**config.mk**
```make
export PLATFORM = ihp-sg13g2
export DESIGN_NAME = branch_resolver_flat
export DESIGN_NICKNAME = d
export VERILOG_FILES = /design/src/rtl/branch_resolver_if.sv /design/src/rtl/branch_resolver.sv /design/src/flat_wrapper.sv
export SDC_FILE = /design/constraint.sdc
export NUM_CORES = 1
export LEC_CHECK = 0
export BUFFER_PORTS_ARGS = -buffer_cell sg13g2_buf_2
export CELL_PAD_IN_SITES_DETAIL_PLACEMENT = 1
export CELL_PAD_IN_SITES_GLOBAL_PLACEMENT = 2
export CORE_MARGIN = 30
export CORE_UTILIZATION = 31
export DETAILED_ROUTE_END_ITERATION = 10
export HOLD_SLACK_MARGIN = 0.05
export PLACE_DENSITY_LB_ADDON = 0.1
export REMOVE_ABC_BUFFERS = 1
export SYNTH_ARGS = -nofsm -noshare
export SYNTH_HDL_FRONTEND = slang
export SYNTH_SLANG_ARGS = --single-unit
```
**constraint.sdc**
```tcl
create_clock -name clk -period 1.8 [get_ports clk]
set_clock_uncertainty 0.15 [all_clocks]
set_input_delay 0.18 -clock clk [delete_from_list [all_inputs] [get_ports clk]]
set_output_delay 0.18 -clock clk [all_outputs]
set_load 0.005 [all_outputs]
```
**src/rtl/branch_resolver_if.sv**
```systemverilog
// ============================================================================
// Module   : branch_resolver_if
// Brief    : Fetch / predictor / execute handshake bundle for branch_resolver.
// Revision : 1.0 - initial release
// ============================================================================
`default_nettype none

interface branch_resolver_if #(
    parameter int DEPTH = 4,
    parameter int CNT_W = 16
);
    logic                       fetch_br;
    logic                       fetch_stall;
    logic                       pred_req;
    logic                       pred_in;
    logic                       resolve_valid;
    logic                       resolve_taken;
    logic                       resolve_ready;
    logic                       fb_result;
    logic                       fb_taken;
    logic                       mispredict;
    logic                       resolve_err;
    logic [$clog2(DEPTH):0]     occupancy;
    logic [CNT_W-1:0]           br_total;
    logic [CNT_W-1:0]           br_miss;

    // Environment side: fetch, predictor and execute.
    modport master (
        output fetch_br, pred_in, resolve_valid, resolve_taken,
        input  fetch_stall, pred_req, resolve_ready, fb_result, fb_taken,
               mispredict, resolve_err, occupancy, br_total, br_miss
    );

    // Resolver side.
    modport slave (
        input  fetch_br, pred_in, resolve_valid, resolve_taken,
        output fetch_stall, pred_req, resolve_ready, fb_result, fb_taken,
               mispredict, resolve_err, occupancy, br_total, br_miss
    );
endinterface

`default_nettype wire

```
**src/rtl/branch_resolver.sv**
```systemverilog
// ============================================================================
// Module   : branch_resolver
// Brief    : In-order branch prediction tracking queue with mispredict flush.
//            Optional statistics counters under BRANCH_RESOLVER_STATS_EN.
// Revision : 1.0 - initial release
// ============================================================================
`default_nettype none

module branch_resolver #(
    parameter int DEPTH = 4,
    parameter int CNT_W = 16
) (
    input  logic                clk,
    input  logic                rst,
    branch_resolver_if.slave    bus
);
    localparam int PTR_W = $clog2(DEPTH);
    localparam int OCC_W = PTR_W + 1;
    localparam logic [OCC_W-1:0] C_FULL = OCC_W'(DEPTH);

    logic [DEPTH-1:0]   r_pred;
    logic [DEPTH-1:0]   r_filled;
    logic [PTR_W-1:0]   r_head;
    logic [PTR_W-1:0]   r_tail;
    logic [PTR_W-1:0]   r_cap_ptr;
    logic               r_cap_pend;
    logic [OCC_W-1:0]   r_occ;
    logic               r_fb_result;
    logic               r_fb_taken;
    logic               r_mispredict;
    logic               r_resolve_err;

    logic               w_stall;
    logic               w_req;
    logic               w_ready;
    logic               w_accept;
    logic               w_miss;
    logic               w_alloc;
    logic               w_pop;
    logic [OCC_W-1:0]   w_occ_nxt;

    assign w_stall  = (r_occ == C_FULL);
    assign w_req    = bus.fetch_br & ~w_stall;
    assign w_ready  = (r_occ != '0) & r_filled[r_head];
    assign w_accept = bus.resolve_valid & w_ready;
    assign w_miss   = w_accept & (bus.resolve_taken != r_pred[r_head]);
    // A flushing accept swallows any same-cycle allocation.
    assign w_alloc  = w_req & ~w_miss;
    assign w_pop    = w_accept & ~w_miss;

    always_comb begin
        w_occ_nxt = r_occ;
        case ({w_alloc, w_pop})
            2'b10:   w_occ_nxt = r_occ + 1'b1;
            2'b01:   w_occ_nxt = r_occ - 1'b1;
            default: w_occ_nxt = r_occ;
        endcase
    end

    always_ff @(posedge clk or posedge rst) begin
        if (rst) begin
            r_pred     <= '0;
            r_filled   <= '0;
            r_head     <= '0;
            r_tail     <= '0;
            r_cap_ptr  <= '0;
            r_cap_pend <= 1'b0;
            r_occ      <= '0;
        end else if (w_miss) begin
            r_filled   <= '0;
            r_head     <= '0;
            r_tail     <= '0;
            r_cap_pend <= 1'b0;
            r_occ      <= '0;
        end else begin
            // Capture, pop and allocate never hit the same slot: the captured
            // slot is unfilled so cannot be head, and head==tail only when
            // empty (no pop) or full (no alloc).
            if (r_cap_pend) begin
                r_pred[r_cap_ptr]   <= bus.pred_in;
                r_filled[r_cap_ptr] <= 1'b1;
            end
            if (w_pop) begin
                r_filled[r_head] <= 1'b0;
                r_head           <= r_head + 1'b1;
            end
            if (w_alloc) begin
                r_filled[r_tail] <= 1'b0;
                r_cap_ptr        <= r_tail;
                r_tail           <= r_tail + 1'b1;
            end
            r_cap_pend <= w_alloc;
            r_occ      <= w_occ_nxt;
        end
    end

    always_ff @(posedge clk or posedge rst) begin
        if (rst) begin
            r_fb_result   <= 1'b0;
            r_fb_taken    <= 1'b0;
            r_mispredict  <= 1'b0;
            r_resolve_err <= 1'b0;
        end else begin
            r_fb_result   <= w_accept;
            r_fb_taken    <= w_accept & bus.resolve_taken;
            r_mispredict  <= w_miss;
            r_resolve_err <= bus.resolve_valid & ~w_ready;
        end
    end

`ifdef BRANCH_RESOLVER_STATS_EN
    logic [CNT_W-1:0] r_total;
    logic [CNT_W-1:0] r_miss_cnt;

    always_ff @(posedge clk or posedge rst) begin
        if (rst) begin
            r_total    <= '0;
            r_miss_cnt <= '0;
        end else begin
            if (w_accept && (r_total != '1))
                r_total <= r_total + 1'b1;
            if (w_miss && (r_miss_cnt != '1))
                r_miss_cnt <= r_miss_cnt + 1'b1;
        end
    end

    assign bus.br_total = r_total;
    assign bus.br_miss  = r_miss_cnt;
`else
    assign bus.br_total = {CNT_W{1'b0}};
    assign bus.br_miss  = {CNT_W{1'b0}};
`endif

    assign bus.fetch_stall   = w_stall;
    assign bus.pred_req      = w_req;
    assign bus.resolve_ready = w_ready;
    assign bus.fb_result     = r_fb_result;
    assign bus.fb_taken      = r_fb_taken;
    assign bus.mispredict    = r_mispredict;
    assign bus.resolve_err   = r_resolve_err;
    assign bus.occupancy     = r_occ;

endmodule

`default_nettype wire

```
**src/flat_wrapper.sv**
```systemverilog
// flat-port wrapper written by rule: the top's interface ports become plain ports
module branch_resolver_flat 
#(
    parameter int DEPTH = 4,
    parameter int CNT_W = 16
)
  (clk, rst, bus_fetch_br, bus_pred_in, bus_resolve_valid, bus_resolve_taken, bus_fetch_stall, bus_pred_req, bus_resolve_ready, bus_fb_result, bus_fb_taken, bus_mispredict, bus_resolve_err, bus_occupancy, bus_br_total, bus_br_miss);
  branch_resolver_if #(.DEPTH(DEPTH), .CNT_W(CNT_W)) bus_i ();
  input  logic clk;
  input  logic rst;
  input wire logic [$bits(bus_i.fetch_br)-1:0] bus_fetch_br;
  input wire logic [$bits(bus_i.pred_in)-1:0] bus_pred_in;
  input wire logic [$bits(bus_i.resolve_valid)-1:0] bus_resolve_valid;
  input wire logic [$bits(bus_i.resolve_taken)-1:0] bus_resolve_taken;
  output wire logic [$bits(bus_i.fetch_stall)-1:0] bus_fetch_stall;
  output wire logic [$bits(bus_i.pred_req)-1:0] bus_pred_req;
  output wire logic [$bits(bus_i.resolve_ready)-1:0] bus_resolve_ready;
  output wire logic [$bits(bus_i.fb_result)-1:0] bus_fb_result;
  output wire logic [$bits(bus_i.fb_taken)-1:0] bus_fb_taken;
  output wire logic [$bits(bus_i.mispredict)-1:0] bus_mispredict;
  output wire logic [$bits(bus_i.resolve_err)-1:0] bus_resolve_err;
  output wire logic [$bits(bus_i.occupancy)-1:0] bus_occupancy;
  output wire logic [$bits(bus_i.br_total)-1:0] bus_br_total;
  output wire logic [$bits(bus_i.br_miss)-1:0] bus_br_miss;
  assign bus_i.fetch_br = bus_fetch_br;
  assign bus_i.pred_in = bus_pred_in;
  assign bus_i.resolve_valid = bus_resolve_valid;
  assign bus_i.resolve_taken = bus_resolve_taken;
  assign bus_fetch_stall = bus_i.fetch_stall;
  assign bus_pred_req = bus_i.pred_req;
  assign bus_resolve_ready = bus_i.resolve_ready;
  assign bus_fb_result = bus_i.fb_result;
  assign bus_fb_taken = bus_i.fb_taken;
  assign bus_mispredict = bus_i.mispredict;
  assign bus_resolve_err = bus_i.resolve_err;
  assign bus_occupancy = bus_i.occupancy;
  assign bus_br_total = bus_i.br_total;
  assign bus_br_miss = bus_i.br_miss;
  branch_resolver #(.DEPTH(DEPTH), .CNT_W(CNT_W)) u_core (.clk(clk), .rst(rst), .bus(bus_i));
endmodule
```
==> results.cfg, run 1 <==
[outcome]
status = completed

[sta]
max_slew.worst_pin.slew_ns = 0.250
setup_tns_ns = 0
finalHoldWorstSlack_ns = 0.154
slew_viol_final = 0
finalWorstSetupSlack_ns = 0.266
min_period_ns = 1.53
setup_violations = 0
maxSlewHeadroom = 0.900
hold_viol = 0
fmax_ghz = 0.652
fin_crit_sh = 0.852
drv_fanout = 0
rsz0062_at_grt = no

[place]
gp_congestion = 0.537
dp_hpwl_um = 4060
port_buffers = 15
post_dp_cell_area_um2 = 2410
dp_slack_ns = 0.283

[critical_path]
r2r-end = u_core.r_cap_ptr[1]$_DFFE_PP0P_
crit_type = flip-flop to flip-flop
crit_top_cell = o21ai_1
worstPathMaxFanout = 8
worstReg2RegStart = u_core.r_head[1]$_DFFE_PP0P_
r2r_slack_ns = 0.27
crit_chain = mux4_1 > xnor2_1 > nor3_2 > buf_1 > o21ai_1 > o21ai_1
cpLargestDelayFamily = multiplexers
startpoint_type = flip-flop
cp.required_ns = 1.71
end_kind = flip-flop
cp.arrival_ns = 1.45
reg2regPathDepth = 6
cpPeakStageDelay_ns = 0.30
cpMaxStageDelayCell = mux4_1
crit_buf_inv = 1

[worst_hold_path]
hold_depth = 2
hold_end = u_core.r_filled[1]$_DFF_PP0_
hold_class = flip-flop to flip-flop
min_from = u_core.r_filled[1]$_DFF_PP0_

[layout]
nets = 181
areaGrowthSynthToFinish_pct = 9.11
post-route-cell-area_um2 = 2540
drive_gt1_frac = 0.137
diodes = 0

[drt]
dr_wl_metal4_um = 2
wl_metal3_um = 2240
metal2_length_um = 2600
drc_errors = 0
wl_per_cell_um = 27.7
totalWireLength_um = 4840
via_per_inst = 5.26
ant_nets = 0
drt_iter0_markers = 51
num_vias = 921
drtPass1Iterations = 4

[grt]
grt_max_degree = 9
grt_first_pass_wirelength_um = 7380
grt_antenna_before_repair = 0
gr-usage-all-layers = 0.0316
overflow = 0
first_global_vias = 1035

[floorplanning]
dieArea_um2 = 21500
io_pins = 48
fp.dieH_um = 147
dieWidth_um = 147
core_area_um2 = 7190
core.rowCount = 22
nWellTaps = 0
start_util = 0.324

[synth]
syn_area_um2 = 2330
syn_avg_cell_area_um2 = 15.6
yosysUniqueCellTypes = 29
yosysWarnings = 1
ys_ff_latch = 22
seq_area_frac_synth = 0.462
syn_inst = 149

[run]
cap_violations = 0

[cts]
cts.repair.resized = 0
clk_latency_ns = 0.19
cts_tree = built
h-tree-depth = 2
cts_setup_buffers = 0
root_buffer = buf_4
cts_num_sinks = 22
cts.path.max_buffers = 2
clk_pin_slew_ns = 0.04
cts_buffers = 5

[power]
p_per_area_nw_per_um2 = 768
peakVddDrop_mv = 6.39
leakagePower_nw = 283
total_power_mw = 1.95
[sequential cells by signal, summed over array words and instances (netlist names)]
name,cells
u_core.r_pred,4
u_core.bus.mispredict,1
u_core.r_tail,2
u_core.r_cap_ptr,2
u_core.r_filled,4
u_core.bus.occupancy,3
u_core.r_cap_pend,1
u_core.bus.fb_result,1
u_core.r_head,2
u_core.bus.resolve_err,1
u_core.bus.fb_taken,1
[layout make-up]
type                    count  area (um2)
clock inverters             2        10.9
tie cells                  32         232
inverters                   8        45.4
flip-flops and latches     22        1080
repair buffers             25         236
clock buffers               5        72.6
fillers                   530        4640
multi-input cells          81         869
[metrics by stage]
stage | util | std cells
CTS | 0.354 | 175
finish | 0.354 | 175
global placement | 0.336 | 165
floorplan | - | 143
detailed placement | 0.336 | 165
global route | 0.354 | 175
[power by group]
| group | switching, mW | total, mW | internal [mW] |
|---|---|---|---|
| Clock | 0.104 | 0.210 | 0.106 |
| Combinational | 0.346 | 0.655 | 0.309 |
| Sequential | 0.122 | 1.09 | 0.967 |
[logic make-up (layout without fill, tap and decap cells)]
kind of cell | after synthesis | in the layout | share of synthesized area
xor+xnor | 5 | 5 | 0.0311
other cells | 1 | 32 | 0.00311
buf+inv | 45 | 40 | 0.162
simple gates | 43 | 43 | 0.160
mux | 8 | 8 | 0.0708
compound gates | 25 | 25 | 0.111
flops | 22 | 22 | 0.462
[worst min-delay path: cells and delay by family, from the launching register on]
family         cells  cell delay [ns]
flip-flops         1             0.18
AO/OA/AOI/OAI      2             0.09
[routing by layer]
layer,vias up,share of wire,track usage
Metal1,498,-,-
Metal2,420,0.54,0.0744
Metal3,3,0.46,0.0542
Metal4,0,0.00041,0
Metal5,-,0,0
[cells in the mapped netlist (all sizes together)]
| cell type | count | area, um2 |
|---|---|---|
| or2 | 2 | 18.1 |
| inv | 8 | 45.4 |
| mux2 | 7 | 127 |
| nand2 | 10 | 72.6 |
| a22oi | 1 | 10.8 |
| and2 | 3 | 27.2 |
| nor2 | 14 | 102 |
| a21o | 1 | 12.7 |
| o21ai | 13 | 118 |
| nor3 | 3 | 34.5 |
| dfrbpq | 22 | 1080 |
| nand3b | 3 | 38.1 |
| mux4 | 1 | 38.1 |
| xor2 | 1 | 14.5 |
| tielo | 1 | 7.26 |
| nand2b | 1 | 9.07 |
| a21oi | 5 | 45.4 |
| buf | 37 | 332 |
| nor2b | 6 | 61.7 |
| xnor2 | 4 | 58.1 |
| nand3 | 1 | 9.07 |
| a221oi | 5 | 72.6 |
[worst max path at each step]
| stage | cells past startpoint | slack [ns] | start | end |
|---|---|---|---|---|
| floorplan | 5 | 0.21 | u_core.r_head[1]$_DFFE_PP0P_ | u_core.r_pred[1]$_DFFE_PP0P_ |
| global placement | 6 | 0.33 | u_core.r_head[0]$_DFFE_PP0P_ | u_core.bus.occupancy[1]$_DFFE_PP0P_ |
| detailed placement | 6 | 0.28 | u_core.r_head[1]$_DFFE_PP0P_ | u_core.r_cap_ptr[1]$_DFFE_PP0P_ |
| CTS | 6 | 0.26 | u_core.r_head[1]$_DFFE_PP0P_ | u_core.r_cap_ptr[1]$_DFFE_PP0P_ |
| global route | 6 | 0.15 | u_core.r_head[1]$_DFFE_PP0P_ | u_core.r_cap_ptr[1]$_DFFE_PP0P_ |
| finish | 6 | 0.27 | u_core.r_head[1]$_DFFE_PP0P_ | u_core.r_cap_ptr[1]$_DFFE_PP0P_ |
[placed cells by master, fill, tap and decap left out]
cell type,count
o21ai_1,13
or2_1,2
buf_4,5
xor2_1,1
dlygate4sd3_1,3
nand2_1,10
a21oi_1,5
xnor2_1,4
nand3_1,1
dfrbpq_1,22
a22oi_1,1
nand3b_1,3
mux4_1,1
mux2_1,7
a221oi_1,5
buf_1,7
inv_2,1
nor3_2,1
nor2_1,14
nor2b_2,2
and2_1,3
tielo,32
nor3_1,2
a21o_1,1
nor2b_1,4
nand2b_1,1
buf_2,15
inv_1,9
[repair_timing]
item | in CTS | in global routing
hold endpoints to repair | 4 | 0
hold buffers | 3 | 0
endpoints found under the setup margin | 0 | 0
Note: power is estimated with default switching activity, not from simulation.
==> run 2: changes to the inputs <==
--- a/config.mk
+++ b/config.mk
@@ -5,15 +5,17 @@
 export SDC_FILE = /design/constraint.sdc
 export NUM_CORES = 1
 export LEC_CHECK = 0
+export ABC_AREA = 1
 export BUFFER_PORTS_ARGS = -buffer_cell sg13g2_buf_2
 export CELL_PAD_IN_SITES_DETAIL_PLACEMENT = 1
 export CELL_PAD_IN_SITES_GLOBAL_PLACEMENT = 2
 export CORE_MARGIN = 30
-export CORE_UTILIZATION = 31
+export CORE_UTILIZATION = 30
 export DETAILED_ROUTE_END_ITERATION = 10
 export HOLD_SLACK_MARGIN = 0.05
 export PLACE_DENSITY_LB_ADDON = 0.1
 export REMOVE_ABC_BUFFERS = 1
+export SLEW_MARGIN = 20
 export SYNTH_ARGS = -nofsm -noshare
 export SYNTH_HDL_FRONTEND = slang
 export SYNTH_SLANG_ARGS = --single-unit
==> run 2 against run 1 <==
Effect of this change: clock power is 3% higher; highest routed layer is now Metal3; critical path type unchanged; sequential power hardly changed; die area is 1.0% higher; global-route usage is 0.21 points higher; register-to-register slack worse by 0.08 ns; maximum frequency is 4.8% lower; largest cell class unchanged; final area hardly changed; first-iteration DRC count is 18% lower.
==> results.cfg, run 2 <==
[drt]
drt_iter0_markers = 42
totalWireLength_um = 5250
drtPass1Iterations = 3
via_per_inst = 4.96
ant_nets = 0
drc_errors = 0
num_vias = 972
wl_per_cell_um = 26.8

[grt]
gr-usage-all-layers = 0.0337
first_global_vias = 1126
grt_max_degree = 9
grt_first_pass_wirelength_um = 7760
overflow = 0
grt_antenna_before_repair = 0

[place]
dp.cells = 186
dp_slack_ns = 0.148
gp_congestion = 0.532
port_buffers = 15
dp_hpwl_um = 4490

[cts]
clk_latency_ns = 0.19
cts.repair.resized = 0
cts.path.max_buffers = 2
cts_num_sinks = 22
clk_pin_slew_ns = 0.04
h-tree-depth = 2
cts_tree = built
cts_buffers = 5
root_buffer = buf_4

[critical_path]
crit_chain = nor2_2 > nand2_1 > nand2_1 > nor2_1 > xnor2_1 > nand2_2 > buf_1 > nand4_1 > buf_1 > o21ai_1
worstPathMaxFanout = 7
worstReg2RegStart = u_core.r_head[1]$_DFFE_PP0P_
end_kind = flip-flop
r2r_slack_ns = 0.19
cpPeakStageDelay_ns = 0.27
cp.arrival_ns = 1.53
startpoint_type = flip-flop
cpMaxStageDelayCell = dfrbpq_1
r2r-end = u_core.r_pred[0]$_DFFE_PP0P_
crit_type = flip-flop to flip-flop
cp.required_ns = 1.71
reg2regPathDepth = 10

[worst_hold_path]
hold_class = input port to flip-flop
min_from = bus_pred_in
hold_depth = 3
hold_end = u_core.r_pred[1]$_DFFE_PP0P_

[sta]
fin_crit_sh = 0.895
maxSlewHeadroom = 0.913
finalHoldWorstSlack_ns = 0.0848
max_slew.worst_pin.slew_ns = 0.217
setup_violations = 0
drv_fanout = 0
fmax_ghz = 0.620
setup_tns_ns = 0
finalWorstSetupSlack_ns = 0.188
min_period_ns = 1.61
slew_viol_final = 0
rsz0062_at_grt = no
hold_viol = 0

[power]
total_power_mw = 1.84
leakagePower_nw = 305
peakVddDrop_mv = 5.69
p_per_area_nw_per_um2 = 724

[layout]
final_common_cell = tielo
areaGrowthSynthToFinish_pct = 10.8
fill_cells = 575
mostFrequentLayoutCells = 32 x tielo, 24 x nand2_1, 22 x dfrbpq_1, 20 x inv_1, 16 x nand3_1
drive_gt1_frac = 0.179
fin_cells = 196
diodes = 0
nets = 202

[synth]
syn_avg_cell_area_um2 = 13.7
seq_area_frac_synth = 0.470
yosysMostFrequentCell = buf_1
synth_area_leaders = dfrbpq_1 47%, buf_1 10%, nand2_1 7.6%, nand3_1 6.3%, inv_1 4.3%
synth_common_cells = 32 x buf_1, 24 x nand2_1, 22 x dfrbpq_1
syn_inst = 168
synth-simple-area-share = 0.278
synthFlopType = dfrbpq_1
synth_compound_area_frac = 0.0553
synthXorXnorAreaFrac = 0.0190
yosysUniqueCellTypes = 21
syn_area_um2 = 2300
yosysTopAreaCell = dfrbpq_1
yosysWarnings = 1
synth_top_area_share = 0.470
ys_ff_latch = 22
synth_comb_area_leader = simple AND/OR/NAND/NOR gates
synth_mux_area_frac = 0

[run]
cap_violations = 0

[outcome]
status = completed

[floorplanning]
nWellTaps = 0
core_area_um2 = 7550
fp.dieH_um = 147
dieArea_um2 = 21700
io_pins = 48
dieWidth_um = 147
core.rowCount = 23
start_util = 0.304
==> run 2: power breakdown <==
| group | switching [mW] | internal [mW] |
|---|---|---|
| Combinational | 0.340 | 0.227 |
| Sequential | 0.101 | 0.956 |
| Clock | 0.111 | 0.106 |
==> run 2: cell type report <==
type / count / area (um2) / share of cell area
multi-input combinational: 90 / 809 / 0.318
tie: 32 / 232 / 0.0914
inverter: 20 / 112 / 0.0443
clock buffer: 5 / 72.6 / 0.0286
clock inverter: 2 / 10.9 / 0.00428
timing repair buffer: 25 / 227 / 0.0892
sequential: 22 / 1080 / 0.424
==> run 2: timing repair <==
item | CTS | global route
endpoints found under the setup margin | 0 | 1
setup buffers | 0 | 1
endpoints found under the hold margin | 2 | 0
hold buffers | 2 | 0
==> run 2: worst max-delay path by stage <==
stage	cells after the start	end	start	slack [ns]
3_5_place_dp	10	u_core.r_filled[0]$_DFF_PP0_	u_core.r_head[1]$_DFFE_PP0P_	0.15
6_report	10	u_core.r_pred[0]$_DFFE_PP0P_	u_core.r_head[1]$_DFFE_PP0P_	0.19
4_1_cts	10	u_core.r_filled[0]$_DFF_PP0_	u_core.r_head[1]$_DFFE_PP0P_	0.12
2_1_floorplan	11	u_core.bus.occupancy[2]$_DFFE_PP0P_	u_core.r_head[0]$_DFFE_PP0P_	0.37
5_1_grt	9	u_core.r_pred[2]$_DFFE_PP0P_	u_core.r_head[1]$_DFFE_PP0P_	0.01
3_3_place_gp	10	u_core.r_filled[0]$_DFF_PP0_	u_core.r_head[1]$_DFFE_PP0P_	0.17
==> run 2: worst max-delay path: cells and delay by family (launching register included) <==
family	cells	cell delay, ns
AOI/OAI and AO/OA	1	0.08
xor gates and xnor gates	1	0.12
DFF	1	0.27
and+or+nand+nor	6	0.60
buffers and inverters	2	0.28
==> run 2: kinds of logic after synthesis <==
family          Yosys count
simple gates             73
buf+inv                  55
flops                    22
compound gates           14
xor+xnor                  3
other cells               1
==> run 2: per-layer routing <==
layer	wire [um]	global-route usage	up-vias	part of all wire
Metal5	0	0	-	0
Metal4	0	0	0	0
Metal3	2450	0.0570	0	0.47
Metal2	2800	0.0805	433	0.53
Metal1	-	-	539	-
==> run 2: metrics by stage <==
| step | utilization | instance area, um2 |
|---|---|---|
| 3_5_place_dp | 0.320 | 2420 |
| 5_1_grt | 0.337 | 2540 |
| 2_1_floorplan | - | 2230 |
| 6_report | 0.337 | 2540 |
| 3_3_place_gp | 0.320 | 2420 |
| 4_1_cts | 0.336 | 2530 |
==> run 3: changes to the inputs <==
--- a/config.mk
+++ b/config.mk
@@ -10,7 +10,7 @@
 export CELL_PAD_IN_SITES_DETAIL_PLACEMENT = 1
 export CELL_PAD_IN_SITES_GLOBAL_PLACEMENT = 2
 export CORE_MARGIN = 30
-export CORE_UTILIZATION = 30
+export CORE_UTILIZATION = 31
 export DETAILED_ROUTE_END_ITERATION = 10
 export HOLD_SLACK_MARGIN = 0.05
 export PLACE_DENSITY_LB_ADDON = 0.1
==> constraint.sdc (replaced) <==
create_clock -name clk -period 2 [get_ports clk]
set_clock_uncertainty 0.15 [all_clocks]
set_input_delay 0.2 -clock clk [delete_from_list [all_inputs] [get_ports clk]]
set_output_delay 0.2 -clock clk [all_outputs]
set_load 0.005 [all_outputs]
==> run 3 against run 2 <==
Effect of this change: clock power fell by 12%; critical path depth rose by 3; flip-flop and latch count did not move; final cell count fell by 1.0%; global-route usage barely moved; hold slack improved by 0.0085 ns; register-to-register slack improved by 0.09 ns; final area fell by 0.57%; combinational power fell by 9.4%; core utilization rose by 1.9 points; largest cell class unchanged; largest power group unchanged.
==> results.cfg, run 3 (synthesis gave the netlist of run 2 again) <==
[critical_path]
startpoint_type = flip-flop
crit_chain = buf_1 > nand3_1 > nand2_1 > nor2_2 > nor3_2 > nand2_2 > buf_1 > nand2_2 > nand2_2 > nand2_2 > nand2_1 > nand2_1 > nor2b_2
cp.arrival_ns = 1.64
crit_top_cell = nand2_2
crit_buf_inv = 2
end_kind = flip-flop
cp.required_ns = 1.93
cpMaxStageDelayCell = dfrbpq_1
crit_type = flip-flop to flip-flop
cpLargestDelayFamily = simple AND/OR/NAND/NOR gates
cpPeakStageDelay_ns = 0.21
worstPathMaxFanout = 7

[layout]
mostFrequentLayoutCells = 32 x tielo, 24 x nand2_1, 22 x dfrbpq_1, 20 x inv_1, 16 x nand3_1
fin_cells = 194
final_util = 0.356
fill_cells = 544
final_common_cell = tielo
drive_gt1_frac = 0.180
nets = 200
areaGrowthSynthToFinish_pct = 10.1
diodes = 0

[grt]
grt_antenna_before_repair = 0
grtUsagemetal2 = 0.0700
first_global_vias = 1094
grt_first_pass_wirelength_um = 7570
grt_max_degree = 9
grt_use_metal4 = 0
overflow = 0
gr-usage-all-layers = 0.0333
metal3_usage = 0.0635
grt_busiest_layer = Metal2

[cts]
clk_latency_ns = 0.19
cts.path.max_buffers = 2
cts.repair.resized = 0
cts_tree = built
root_buffer = buf_4
cts_num_sinks = 22
cts_buffers = 5
cts_setup_buffers = 0
h-tree-depth = 2
clk_pin_slew_ns = 0.04

[place]
dp.cells = 185
port_buffers = 15
dp_hpwl_um = 4440
gp_congestion = 0.574

[run]
cap_violations = 0

[floorplanning]
core.rowCount = 22
core_area_um2 = 7110
fp.dieH_um = 146
nWellTaps = 0
dieWidth_um = 146
io_pins = 48
start_util = 0.323
dieArea_um2 = 21300

[sta]
drv_fanout = 0
maxSlewHeadroom = 0.894
fin_crit_sh = 0.859
hold_viol = 0
max_slew.worst_pin.slew_ns = 0.266
fmax_ghz = 0.582
rsz0062_at_grt = no
setup_tns_ns = 0
min_period_ns = 1.72
finalHoldWorstSlack_ns = 0.0933
setup_violations = 0
slew_viol_final = 0

[drt]
drt_iter0_markers = 27
num_vias = 967
totalWireLength_um = 5220
ant_nets = 0
wl_per_cell_um = 26.9
drc_errors = 0
via_per_inst = 4.98
drtPass1Iterations = 3

[worst_hold_path]
hold_class = input port to flip-flop

[power]
peakVddDrop_mv = 3.60
leakagePower_nw = 276
p_per_area_nw_per_um2 = 653

[outcome]
status = completed
## run 3: cell types whose count changed in the layout (fill, tap and decap cells not counted), sizes merged
cell,before,now
buf,28,26
## run 3: layer usage
| layer | vias up | wire length, um |
|---|---|---|
| Metal1 | 535 | - |
| Metal2 | 430 | 2540 |
| Metal3 | 2 | 2680 |
| Metal4 | 0 | 1 |
| Metal5 | - | 0 |
## run 3: path summary, 6_finish.rpt
check | startpoint | cells past startpoint | slack (ns) | to
max | u_core.r_head[0]$_DFFE_PP0P_ | 13 | 0.28 | u_core.bus.occupancy[2]$_DFFE_PP0P_
min | bus_pred_in | 3 | 0.09 | u_core.r_pred[3]$_DFFE_PP0P_
max reg2reg | u_core.r_head[0]$_DFFE_PP0P_ | 13 | 0.28 | u_core.bus.occupancy[2]$_DFFE_PP0P_
min reg2reg | u_core.r_pred[1]$_DFFE_PP0P_ | 2 | 0.15 | u_core.r_pred[1]$_DFFE_PP0P_
max in group asynchronous | rst | 3 | 1.16 | u_core.bus.resolve_err$_DFF_PP0_
min in group asynchronous | rst | 2 | 0.21 | u_core.bus.occupancy[0]$_DFFE_PP0P_
## run 3: layout make-up
class,instances,area (um2),area share
multi-input combinational,90,809,0.320
clock buffer,5,72.6,0.0287
sequential,22,1080,0.426
clock inverter,2,10.9,0.00431
timing repair buffer,23,212,0.0840
inverter,20,112,0.0445
tie,32,232,0.0919
## run 3: worst min-delay path, stage by stage
cell	delay, ns
buf_2	0.06
inv_1	0.07
o21ai_1	0.07
## run 3: power breakdown
group | total, mW | switching, mW | internal (mW)
clock network | 0.192 | 0.0965 | 0.0951
registers | 0.947 | 0.0859 | 0.861
logic | 0.513 | 0.311 | 0.202
## run 3: metrics by stage
step           power (mW)  instance area [um2]  worst slack, ns
6_report             1.65                 2530            0.281
5_1_grt              1.77                 2530           0.0934
4_1_cts              1.67                 2530            0.248
3_5_place_dp         1.47                 2410            0.265
3_3_place_gp         1.47                 2410            0.303
2_1_floorplan        1.27                 2230            0.571
## run 3: timing repair
item,in CTS,in global routing
endpoints found under the setup margin,0,0
hold buffers,2,0
hold endpoints to repair,2,0
